<file path="src/rtl/wb_store_ctrl.sv">
// -----------------------------------------------------------------------------
// wb_store_ctrl
// Writeback-stage control block. Consumes the WB pipeline latch outputs and
// performs the stage's store to the data cache. A store whose bytes cross a
// cache line is sent as two beats. The latch is stalled until the store has
// been fully accepted, after which the instruction retires for exactly one
// cycle and its register/segment/flag write enables are let through.
//
// Ports:
//   clk, rst          clock, synchronous active-high reset
//   i_v, i_mem_wr     latch holds a valid instruction / instruction is a store
//   i_cachable        store target is cachable
//   i_data1           store data, byte 0 at the lowest address
//   i_PA1, i_PA2      first-byte address / next-line address (split only)
//   i_size1, i_spill  store size code / bytes falling into the next line
//   i_reg_we1/2, i_seg_we, i_flag_we   decoded write requests
//   i_mem_ack         cache accepted the current request this cycle
//   o_mem_*           store request to the cache (fields valid with o_mem_req)
//   o_stall           hold the WB latch
//   o_retire          instruction completes this cycle
//   o_*_we            write enables qualified by o_retire
//   o_store_cnt       wrapping count of retired stores
// -----------------------------------------------------------------------------
module wb_store_ctrl #(
  parameter int PA_W   = 15,
  parameter int DATA_W = 32,
  parameter int CNT_W  = 16
) (
  input  logic              clk,
  input  logic              rst,
  input  logic              i_v,
  input  logic              i_mem_wr,
  input  logic              i_cachable,
  input  logic [DATA_W-1:0] i_data1,
  input  logic [PA_W-1:0]   i_PA1,
  input  logic [PA_W-1:0]   i_PA2,
  input  logic [1:0]        i_size1,
  input  logic [1:0]        i_spill,
  input  logic              i_reg_we1,
  input  logic              i_reg_we2,
  input  logic              i_seg_we,
  input  logic              i_flag_we,
  input  logic              i_mem_ack,
  output logic              o_mem_req,
  output logic [PA_W-1:0]   o_mem_addr,
  output logic [DATA_W-1:0] o_mem_wdata,
  output logic [2:0]        o_mem_nbytes,
  output logic              o_mem_uc,
  output logic              o_stall,
  output logic              o_retire,
  output logic              o_reg_we1,
  output logic              o_reg_we2,
  output logic              o_seg_we,
  output logic              o_flag_we,
  output logic [CNT_W-1:0]  o_store_cnt
);

  typedef enum logic {
    S_IDLE,
    S_BEAT2
  } state_t;

  state_t            r_state;
  state_t            w_next;
  logic [CNT_W-1:0]  r_cnt;
  logic [2:0]        w_n;
  logic [2:0]        w_s;
  logic [2:0]        w_n1;
  logic [5:0]        w_shift;
  logic              w_retire;

  // Store size in bytes and the part of it that spills into the next line.
  // A spill that is not smaller than the store size cannot describe a real
  // split, so it is treated as no split at all.
  always_comb begin
    unique case (i_size1)
      2'd0:    w_n = 3'd1;
      2'd1:    w_n = 3'd2;
      default: w_n = 3'd4;
    endcase
    w_s     = ({1'b0, i_spill} < w_n) ? {1'b0, i_spill} : 3'd0;
    w_n1    = w_n - w_s;
    // Beat 2 carries the bytes above those already sent in beat 1.
    w_shift = {w_n1, 3'b000};
  end

  // Next-state and request generation. Beat 1 is only ever driven from IDLE,
  // so once it is acked and we move to BEAT2 it cannot be reissued. Reset
  // forces everything quiet in the same cycle, even with a beat pending.
  always_comb begin
    w_next       = r_state;
    o_mem_req    = 1'b0;
    o_mem_addr   = '0;
    o_mem_wdata  = '0;
    o_mem_nbytes = '0;
    w_retire     = 1'b0;
    if (rst) begin
      w_next = S_IDLE;
    end else begin
      unique case (r_state)
        S_IDLE: begin
          if (i_v) begin
            if (i_mem_wr) begin
              o_mem_req    = 1'b1;
              o_mem_addr   = i_PA1;
              o_mem_nbytes = w_n1;
              o_mem_wdata  = i_data1;
              if (i_mem_ack) begin
                if (w_s == 3'd0) begin
                  w_retire = 1'b1;
                end else begin
                  w_next = S_BEAT2;
                end
              end
            end else begin
              w_retire = 1'b1;
            end
          end
        end
        S_BEAT2: begin
          o_mem_req    = 1'b1;
          o_mem_addr   = i_PA2;
          o_mem_nbytes = w_s;
          o_mem_wdata  = i_data1 >> w_shift;
          if (i_mem_ack) begin
            w_retire = 1'b1;
            w_next   = S_IDLE;
          end
        end
        default: w_next = S_IDLE;
      endcase
    end
  end

  // Stall is combinational on the ack so the latch advances in the very
  // cycle the final beat is accepted.
  always_comb begin
    o_retire    = w_retire;
    o_stall     = ~rst & i_v & i_mem_wr & ~w_retire;
    o_mem_uc    = ~i_cachable;
    o_reg_we1   = i_reg_we1 & w_retire;
    o_reg_we2   = i_reg_we2 & w_retire;
    o_seg_we    = i_seg_we & w_retire;
    o_flag_we   = i_flag_we & w_retire;
    o_store_cnt = r_cnt;
  end

  // State register and the wrapping retired-store counter.
  always_ff @(posedge clk) begin
    if (rst) begin
      r_state <= S_IDLE;
      r_cnt   <= '0;
    end else begin
      r_state <= w_next;
      if (w_retire && i_mem_wr) begin
        r_cnt <= r_cnt + 1'b1;
      end
    end
  end

endmodule

</file>
<file path="config.mk">
export PLATFORM = ihp-sg13g2
export DESIGN_NAME = wb_store_ctrl
export DESIGN_NICKNAME = d
export VERILOG_FILES = /design/src/rtl/wb_store_ctrl.sv
export SDC_FILE = /design/constraint.sdc
export NUM_CORES = 1
export LEC_CHECK = 0
export BUFFER_PORTS_ARGS = -buffer_cell sg13g2_buf_2
export CAP_MARGIN = 20
export CORE_MARGIN = 20
export CORE_UTILIZATION = 47
export CTS_CLUSTER_DIAMETER = 30
export DETAILED_ROUTE_END_ITERATION = 16
export PLACE_DENSITY = 0.9
export SYNTH_ARGS = -nofsm -noshare
export SYNTH_HDL_FRONTEND = slang
export SYNTH_SLANG_ARGS = --single-unit
</file>
<file path="constraint.sdc">
create_clock -name clk -period 2.9 [get_ports clk]
set_clock_uncertainty 0.2 [all_clocks]
set_input_delay 0.29 -clock clk [delete_from_list [all_inputs] [get_ports clk]]
set_output_delay 0.29 -clock clk [all_outputs]
set_load 0.01 [all_outputs]
</file>
==> results of run 1 <==
## cells in the final DEF (no fill, tap or decap), drive strengths merged, types with 2 or more instances in the layout
cell type,n
nand2,34
nor2,24
inv,36
dfrbpq,17
o21ai,2
nand4,4
mux2,12
a21oi,8
buf,173
and2,11
xnor2,13
nand3,8
a22oi,42
nand3b,2
nor2b,9
tiehi,17
nand2b,4
a21o,2
nor3,10
a221oi,2
or2,2
nor4,9
## per-stage QoR
step / std cells / setup slack (ns)
after floorplan: 288 / 1.33
after global placement: 437 / 0.968
after detailed placement: 437 / 0.894
after CTS: 445 / 0.890
after global routing: 445 / 0.761
final: 445 / 0.884
## critical path, delay by kind of cell
| family | cells | cell delay, ns |
|---|---|---|
| buf+inv | 5 | 0.70 |
| simple gates | 2 | 0.42 |
| compound gates | 1 | 0.11 |
## worst min-delay path by stage
stage	from	to	slack (ns)	cells after the start
2_1_floorplan	o_store_cnt[14]	o_store_cnt[14]	0.13	2
5_1_grt	rst	o_store_cnt[9]	0.06	2
3_3_place_gp	o_store_cnt[14]	o_store_cnt[14]	0.12	2
4_1_cts	rst	o_store_cnt[14]	0.06	2
3_5_place_dp	o_store_cnt[5]	o_store_cnt[5]	0.12	2
6_report	rst	o_store_cnt[14]	0.06	2
## sequential cells by signal, summed over array words and instances, names as in the netlist
register	cells
o_store_cnt	16
r_state	1
## layer usage
metal	routed length, microns	part of all wire (%)	GRT usage (%)	vias up
Metal1	-	-	-	1279
Metal2	6110	57	26.4	1052
Metal3	4070	38	12.5	69
Metal4	504	4.7	0	0
Metal5	0	0	0	-
## power by group
| group | switching [mW] | internal (mW) |
|---|---|---|
| combinational | 0.0670 | 0.0641 |
| sequential | 0.000618 | 0.318 |
| clock | 0.0525 | 0.0663 |
## kinds of logic after synthesis
logic type      share of synthesized area [%]
simple gates                             32.0
mux                                      6.66
buf+inv                                  10.9
flops                                    25.5
xor+xnor                                 6.22
compound gates                           18.6
other cells                             0.222
## area by class of cell
class / count / area, sq um
Inverter: 33 / 180
Sequential cell: 17 / 833
Tie cell: 17 / 123
Clock inverter: 3 / 16.3
Multi-Input combinational cell: 202 / 2070
Clock buffer: 5 / 72.6
Timing Repair Buffer: 168 / 1490
Fill cell: 327 / 1800
==> flow_metrics.py, run 1 <==
metrics = {
    "critical_path": {
        "crit_type": "input port to output port",
        "critical-path-top-cell-by-count": "sg13g2_buf_1",
        "cells_along_the_critical_path": "buf_2 -> buf_1 -> nor3_1 -> buf_1 -> buf_1 -> a22oi_1 -> nand2_1 -> buf_2",
        "timing.rr.end": "o_store_cnt[15]",
        "crit-reg2reg-launch": "r_state",
        "setup.worst_path.end": "o_mem_wdata[3]",
        "worstPathArrival_ns": 1.53,
        "regToRegSetupSlack_ns": 1.45,
        "critical_path.startpoint": "rst",
        "crit_path_end_kind": "output port",
        "worst-r2r-cell-count": 6,
        "cp.required_ns": 2.41,
        "critPathSlowestCell": "sg13g2_nor3_1",
        "critPathLaunchType": "input port",
        "timing.critical_path.slowest_cell_delay_ns": 0.37,
        "cp_max_fo": 8,
    },
    "clocking": {
        "clk_path_buf_depth": 2,
        "number_of_post_cts_setup_repair_buffers": 0,
        "cts.repair.resized": 0,
        "clkSinkCount": 17,
        "worst_setup_hold_path_clk_slew_ns": 0.04,
        "number_of_buffers_created_by_cts": 5,
        "ctsHoldBuffers": 0,
        "tritoncts": "done",
        "clock_latency_on_the_worst_skew_pair_ns": 0.18,
        "cts_max_level": 2,
        "clk_root_buffer_cell": "sg13g2_buf_4",
    },
    "route": {
        "via_count": 2400,
        "firstDrtPassIters": 4,
        "postRouteAntennaNets": 0,
        "detail_route.wl_per_cell_microns": 24.0,
        "starting_drt_drc_count": 133,
        "route.detailed.drc": 0,
        "total_routed_wirelength_microns": 10700,
        "route.detailed.vias_per_inst": 5.39,
    },
    "sta": {
        "worst_pin_slew_ns": 0.427,
        "number_of_max_fanout_violations_in_the_final_report": 0,
        "hold_viol": 0,
        "report.final.slew_viol_count": 0,
        "min_period_over_period_pct": 69.5,
        "fin_crit_ns": 2.02,
        "setup_failing_eps_final": 0,
        "setup_total_negative_slack_ns": 0,
        "fin_hold_ws_ns": 0.0594,
        "fmaxAchievable_mhz": 496,
        "max_slew_headroom_pct": 83.0,
        "grt_setup_unrepaired": "no",
    },
    "power_and_ir_drop": {
        "power_density_nw_per_um2": 119,
        "post-layout-total-power_mw": 0.568,
        "leakagePower_nw": 142,
        "maximum_vdd_ir_drop_uv": 1360,
    },
    "floorplan": {
        "design.core.area_sq_um": 6590,
        "floorplan.initialDensity_pct": 49.6,
        "std_cell_rows": 21,
        "die_outline_width_microns": 123,
        "die_h_microns": 123,
        "tapcell.inserted": 0,
        "floorplan.die_area_sq_um": 15200,
        "ioPinCount": 150,
    },
    "synth": {
        "synth_flop_cell": "sg13g2_dfrbpq_1",
        "ys_ff_latch": 17,
        "synth_most_common_cell": "sg13g2_a22oi_1",
        "synth.avg_cell_area_sq_um": 12.0,
        "synth_area_sq_um": 3270,
        "synth.yosys.seq_area_share_pct": 25.5,
        "synth.yosys.warnings": 1,
        "synthesis.instances": 272,
        "ys_top_cells_by_area": "sg13g2_dfrbpq_1, sg13g2_a22oi_1, sg13g2_nand2_1, sg13g2_mux2_1, sg13g2_xnor2_1",
        "synth.top_cells.by_count": "sg13g2_a22oi_1, sg13g2_nand2_1, sg13g2_inv_1",
        "synthDominantCellAreaShare_pct": 25.5,
        "synth.distinct_cells": 32,
        "most_area_hungry_cell_type_in_the_yosys_netlist": "sg13g2_dfrbpq_1",
    },
    "grt": {
        "largest_net_degree_at_the_start_of_global_routing": 9,
        "grt_pass1_wl_microns": 15900,
        "grt_pass1_vias": 2235,
        "antenna_violations_before_repair": 0,
        "grt.total_usage_pct": 9.28,
        "grt_overflow": 0,
    },
    "cells_and_area": {
        "number_of_nets_in_the_final_layout": 520,
        "post_route_cells_drive_above_1_share_pct": 35.3,
        "diodes": 0,
        "postLayoutCellArea_sq_um": 4790,
        "area_overhead_vs_synth_pct": 46.4,
        "final_util_pct": 72.6,
    },
    "placed_design": {
        "placement.io_buffers": 149,
        "dp_hpwl_microns": 9480,
        "gpl_wtd_cong": 0.632,
        "placedInstanceArea_sq_um": 4700,
    },
    "run_status": {
        "status": "complete, no violations",
    },
    "flow_run": {
        "drv.max_cap_violation_count": 0,
    },
    "min_path": {
        "worstHoldPathType": "input port to flip-flop",
    },
}
No activity file was read; power rests on OpenSTA's default activity.
==> run 2, diff against run 1 <==
- CORE_UTILIZATION: 47 -> 44
- PLACE_DENSITY: 0.9 -> 0.85
- clock period: 2.9 -> 2 ns (I/O delays scaled with it)
==> run 2 against run 1 <==
Compared with the run above:
- via count down 0.63%
- utilization is 5.2 points lower
- routed wire length is 2.8% higher
- register-to-register slack worse by 0.93 ns
- critical path type is now flip-flop to output port
==> flow_metrics.py, run 2 (same netlist as run 1, synthesis figures left out) <==
metrics = {
    "route": {
        "route.metal4.wl_microns": 322,
        "firstDrtPassIters": 4,
        "route.metal3.wl_microns": 4680,
        "route.detailed.vias_per_inst": 5.31,
        "route.detailed.drc": 0,
        "via_count": 2385,
        "postRouteAntennaNets": 0,
        "starting_drt_drc_count": 152,
        "detail_route.wl_per_cell_microns": 24.5,
        "total_routed_wirelength_microns": 11000,
        "wl_metal2_microns": 5990,
    },
    "cells_and_area": {
        "n_fill_cell": 403,
        "area.sequential_sq_um": 833,
        "diodes": 0,
        "area_overhead_vs_synth_pct": 47.3,
        "multiInputGateArea_sq_um": 2070,
        "number_of_nets_in_the_final_layout": 524,
        "layout_commonest_cell": "sg13g2_buf_2",
        "post_route_cells_drive_above_1_share_pct": 35.0,
        "finalNonFillerCells": 449,
        "largest_register_ff_count": 16,
        "final_cell_mix": "sg13g2_buf_2, sg13g2_a22oi_1, sg13g2_inv_1",
    },
    "critical_path": {
        "critical-path-top-cell-by-count": "sg13g2_buf_1",
        "timing.critical_path.slowest_cell_delay_ns": 0.20,
        "crit-reg2reg-launch": "o_store_cnt[1]",
        "cells_along_the_critical_path": "inv_1 -> nor2_1 -> buf_1 -> buf_1 -> buf_1 -> a22oi_1 -> inv_1 -> buf_2",
        "regToRegSetupSlack_ns": 0.52,
        "timing.rr.end": "o_store_cnt[15]",
        "worstPathArrival_ns": 1.39,
        "worst-r2r-cell-count": 6,
        "critPathSlowestCell": "sg13g2_dfrbpq_1",
        "cp_max_fo": 8,
        "crit_path_end_kind": "output port",
        "crit_type": "flip-flop to output port",
        "critical_path.startpoint": "r_state",
        "cp.required_ns": 1.60,
        "critPathLaunchType": "flip-flop",
    },
    "sta": {
        "fin_crit_ns": 1.79,
        "setup_total_negative_slack_ns": 0,
        "hold_viol": 0,
        "fmaxAchievable_mhz": 558,
        "final.setup.worst_slack_ns": 0.208,
        "number_of_max_fanout_violations_in_the_final_report": 0,
        "report.final.slew_viol_count": 0,
        "min_period_over_period_pct": 89.6,
        "grt_setup_unrepaired": "no",
        "worst_pin_slew_ns": 0.480,
        "setup_failing_eps_final": 0,
        "max_slew_headroom_pct": 80.8,
    },
    "floorplan": {
        "ioPinCount": 150,
        "design.core.area_sq_um": 7150,
        "std_cell_rows": 22,
        "die_outline_width_microns": 126,
        "die_h_microns": 126,
        "floorplan.initialDensity_pct": 45.8,
        "floorplan.die_area_sq_um": 15900,
        "tapcell.inserted": 0,
    },
    "clocking": {
        "worst_setup_hold_path_clk_slew_ns": 0.04,
        "ctsHoldBuffers": 0,
        "number_of_post_cts_setup_repair_buffers": 0,
        "tritoncts": "done",
        "clkSinkCount": 17,
        "clock_latency_on_the_worst_skew_pair_ns": 0.18,
        "number_of_buffers_created_by_cts": 5,
        "cts.repair.resized": 0,
        "clk_path_buf_depth": 2,
        "cts_max_level": 2,
        "clk_root_buffer_cell": "sg13g2_buf_4",
    },
    "grt": {
        "largest_net_degree_at_the_start_of_global_routing": 9,
        "grt_pass1_wl_microns": 16200,
        "grt.total_usage_pct": 9.31,
        "grt_overflow": 0,
        "grt_pass1_vias": 2336,
        "antenna_violations_before_repair": 0,
    },
    "power_and_ir_drop": {
        "leakagePower_nw": 171,
        "power_density_nw_per_um2": 172,
        "maximum_vdd_ir_drop_uv": 1030,
        "post-layout-total-power_mw": 0.830,
    },
    "min_path": {
        "worstHoldPathType": "input port to flip-flop",
        "hold_depth": 3,
        "whs_endpoint": "r_state",
        "timing.hold.worst.start": "i_mem_ack",
    },
    "placed_design": {
        "placement.io_buffers": 149,
        "dp_hpwl_microns": 9740,
        "dp_cells": 441,
        "dp_slack_ns": 0.279,
        "gpl_wtd_cong": 0.647,
    },
    "flow_run": {
        "drv.max_cap_violation_count": 0,
    },
    "run_status": {
        "status": "complete, no violations",
    },
}
[run 2: metrics by stage]
| stage | area (sq um) | hold slack, ns | utilization, % |
|---|---|---|---|
| floorplan | 3390 | 0.116 | - |
| finish | 4820 | 0.0477 | 67.4 |
| detailed placement | 4730 | 0.135 | 66.2 |
| global placement | 4730 | 0.128 | 66.2 |
| global route | 4820 | 0.0595 | 67.4 |
| CTS | 4820 | 0.0351 | 67.4 |
[run 2: cell type report]
type / instances / share of cell area (%)
Multi-Input combinational cell: 202 / 43.1
Timing Repair Buffer: 172 / 31.5
Sequential cell: 17 / 17.3
Inverter: 33 / 3.73
Tie cell: 17 / 2.56
Clock buffer: 5 / 1.51
Clock inverter: 3 / 0.339
[run 2: worst max path at each step]
stage                           end  slack, ns  cells past startpoint
finish               o_mem_addr[13]       0.21                      8
global route         o_mem_addr[13]       0.06                      8
CTS                  o_mem_addr[13]       0.21                      8
detailed placement  o_store_cnt[12]       0.28                      8
global placement    o_store_cnt[10]       0.37                      8
floorplan            o_mem_wdata[3]       0.61                      8
[run 2: where the power goes]
part | total (mW) | internal, mW | switching (mW)
clock | 0.175 | 0.0961 | 0.0792
combinational | 0.193 | 0.0943 | 0.0987
sequential | 0.461 | 0.461 | 0.000706
total | 0.830 | 0.651 | 0.179
[run 2: worst max-delay path: cells and delay by family, from the launching register on]
family                 cells  cell delay, ns
AO/OA/AOI/OAI              1            0.10
buffers and inverters      6            0.72
flip-flops                 1            0.20
AND/OR/NAND/NOR            1            0.18
[run 2: layer usage]
layer	up-vias	part of all wire, %	GRT usage, %
Metal3	59	43	13.8
Metal4	0	2.9	0
Metal2	1036	54	24.9
Metal1	1290	-	-
Metal5	-	0	0
==> run 3, diff against run 2 <==
- CORE_MARGIN: 20 -> default
==> run 3 against run 2 <==
Compared with the run above:
- clock power is essentially flat
- flip-flop and latch count unchanged
- via count up 1.4%
- first-iteration DRC count decreased by 0.66%
- critical path type unchanged
- clock-buffer cell count unchanged
- routed wire length fell by 3.9%
- sequential power is essentially flat
==> flow_metrics.py, run 3 (same netlist as run 1, synthesis figures left out) <==
metrics = {
    "sta": {
        "report.final.slew_viol_count": 0,
        "worst_pin_slew_ns": 0.399,
        "setup_total_negative_slack_ns": 0,
        "grt_setup_unrepaired": "no",
        "fin_crit_ns": 1.77,
        "hold_viol": 0,
        "setup_failing_eps_final": 0,
        "fmaxAchievable_mhz": 565,
        "number_of_max_fanout_violations_in_the_final_report": 0,
        "min_period_over_period_pct": 88.5,
        "max_slew_headroom_pct": 84.1,
    },
    "route": {
        "firstDrtPassIters": 4,
        "route.detailed.drc": 0,
        "route.metal3.wl_microns": 4380,
        "route.detailed.vias_per_inst": 5.42,
        "route.metal4.wl_microns": 358,
        "via_count": 2419,
        "wl_metal2_microns": 5810,
        "total_routed_wirelength_microns": 10600,
        "postRouteAntennaNets": 0,
        "starting_drt_drc_count": 151,
        "detail_route.wl_per_cell_microns": 23.7,
    },
    "floorplan": {
        "floorplan.die_area_sq_um": 14700,
        "floorplan.initialDensity_pct": 45.8,
        "std_cell_rows": 22,
        "die_outline_width_microns": 121,
        "ioPinCount": 150,
        "die_h_microns": 121,
        "tapcell.inserted": 0,
        "design.core.area_sq_um": 7150,
    },
    "critical_path": {
        "cells_along_the_critical_path": "inv_1 -> nor2_1 -> and2_1 -> buf_1 -> a22oi_1 -> nand2_1 -> buf_2",
        "crit_type": "flip-flop to output port",
        "timing.critical_path.slowest_cell_delay_ns": 0.23,
        "critPathLaunchType": "flip-flop",
        "cp_max_fo": 8,
        "critical_path.startpoint": "r_state",
        "cp.required_ns": 1.60,
        "crit-reg2reg-launch": "r_state",
        "worstPathArrival_ns": 1.37,
        "path_buf_inv": 3,
        "critPathSlowestCell": "sg13g2_dfrbpq_1",
        "timing.critical_path.max_delay_family": "simple AND/OR/NAND/NOR gates",
        "crit_path_end_kind": "output port",
    },
    "placed_design": {
        "dp_hpwl_microns": 9140,
        "gpl_wtd_cong": 0.620,
        "placement.io_buffers": 149,
        "dp_cells": 438,
    },
    "grt": {
        "grt.total_usage_pct": 9.49,
        "largest_net_degree_at_the_start_of_global_routing": 9,
        "grt_overflow": 0,
        "grt_pass1_wl_microns": 15700,
        "antenna_violations_before_repair": 0,
        "grt_pass1_vias": 2309,
    },
    "flow_run": {
        "drv.max_cap_violation_count": 0,
    },
    "power_and_ir_drop": {
        "share_comb_of_total_power_pct": 23.0,
        "clock_power_share_pct": 21.5,
        "leakagePower_nw": 171,
        "power.share.sequential_pct": 55.5,
        "power.net_switching_mw": 0.181,
        "power_density_nw_per_um2": 173,
        "maximum_vdd_ir_drop_uv": 2790,
        "internal_power_mw": 0.650,
        "power.switching_fraction_pct": 21.7,
    },
    "clocking": {
        "tritoncts": "done",
        "worst_setup_hold_path_clk_slew_ns": 0.04,
        "clk_path_buf_depth": 2,
        "cts_max_level": 2,
        "clkSinkCount": 17,
        "ctsHoldBuffers": 0,
        "cts.repair.resized": 0,
        "clk_root_buffer_cell": "sg13g2_buf_4",
        "clock_latency_on_the_worst_skew_pair_ns": 0.18,
        "number_of_buffers_created_by_cts": 5,
        "number_of_post_cts_setup_repair_buffers": 0,
    },
    "cells_and_area": {
        "largest_register_ff_count": 16,
        "post_route_cells_drive_above_1_share_pct": 35.2,
        "diodes": 0,
        "final_cell_mix": "sg13g2_buf_2, sg13g2_a22oi_1, sg13g2_inv_1",
        "area_overhead_vs_synth_pct": 46.7,
        "number_of_nets_in_the_final_layout": 521,
        "layout_commonest_cell": "sg13g2_buf_2",
        "finalNonFillerCells": 446,
    },
    "min_path": {
        "worstHoldPathType": "input port to flip-flop",
        "timing.hold.worst.start": "i_mem_ack",
    },
    "run_status": {
        "status": "complete, no violations",
    },
}
[run 3: cell count changes in the layout (fill, tap and decap cells not counted), sizes merged]
cell,before,now
buf,177,174
[run 3: per-layer routing]
layer	share of wire (%)	track usage, %
Metal5	0.18	0
Metal4	3.4	0
Metal3	41	14.0
Metal2	55	25.3
[run 3: layout make-up]
| type | count | area [sq um] |
|---|---|---|
| Fill cell | 403 | 2350 |
| Multi-Input combinational cell | 202 | 2070 |
| Timing Repair Buffer | 169 | 1500 |
| Sequential cell | 17 | 833 |
| Inverter | 33 | 180 |
| Tie cell | 17 | 123 |
| Clock buffer | 5 | 72.6 |
| Clock inverter | 3 | 16.3 |
[run 3: metrics by stage]
stage,power [mW],setup WS [ns],area (sq um),hold slack [ns],util [%]
floorplan,0.556,0.606,3390,0.116,-
global placement,0.651,0.419,4710,0.122,65.9
detailed placement,0.655,0.381,4710,0.126,65.9
CTS,0.834,0.238,4800,0.0398,67.1
global route,0.866,0.127,4800,0.0457,67.1
finish,0.831,0.230,4800,0.0432,67.1
[run 3: worst paths after layout]
check        cells past startpoint  slack (ns)              end
max                              7        0.23  o_mem_wdata[13]
min                              3        0.04          r_state
min reg2reg                      2        0.14  o_store_cnt[14]
max reg2reg                      6        0.51  o_store_cnt[15]
[run 3: worst min-delay path, stage by stage]
cell,delay (ns)
sg13g2_buf_2,0.08
sg13g2_nand4_1,0.05
sg13g2_a21oi_1,0.06
[run 3: power by group through the flow]
stage / sequential (mW) / combinational, mW / clock (mW)
6_report: 0.461 / 0.191 / 0.178
3_5_place_dp: 0.467 / 0.188 / 0
2_1_floorplan: 0.466 / 0.0894 / 0
5_1_grt: 0.461 / 0.208 / 0.197
4_1_cts: 0.461 / 0.189 / 0.183
3_3_place_gp: 0.467 / 0.184 / 0
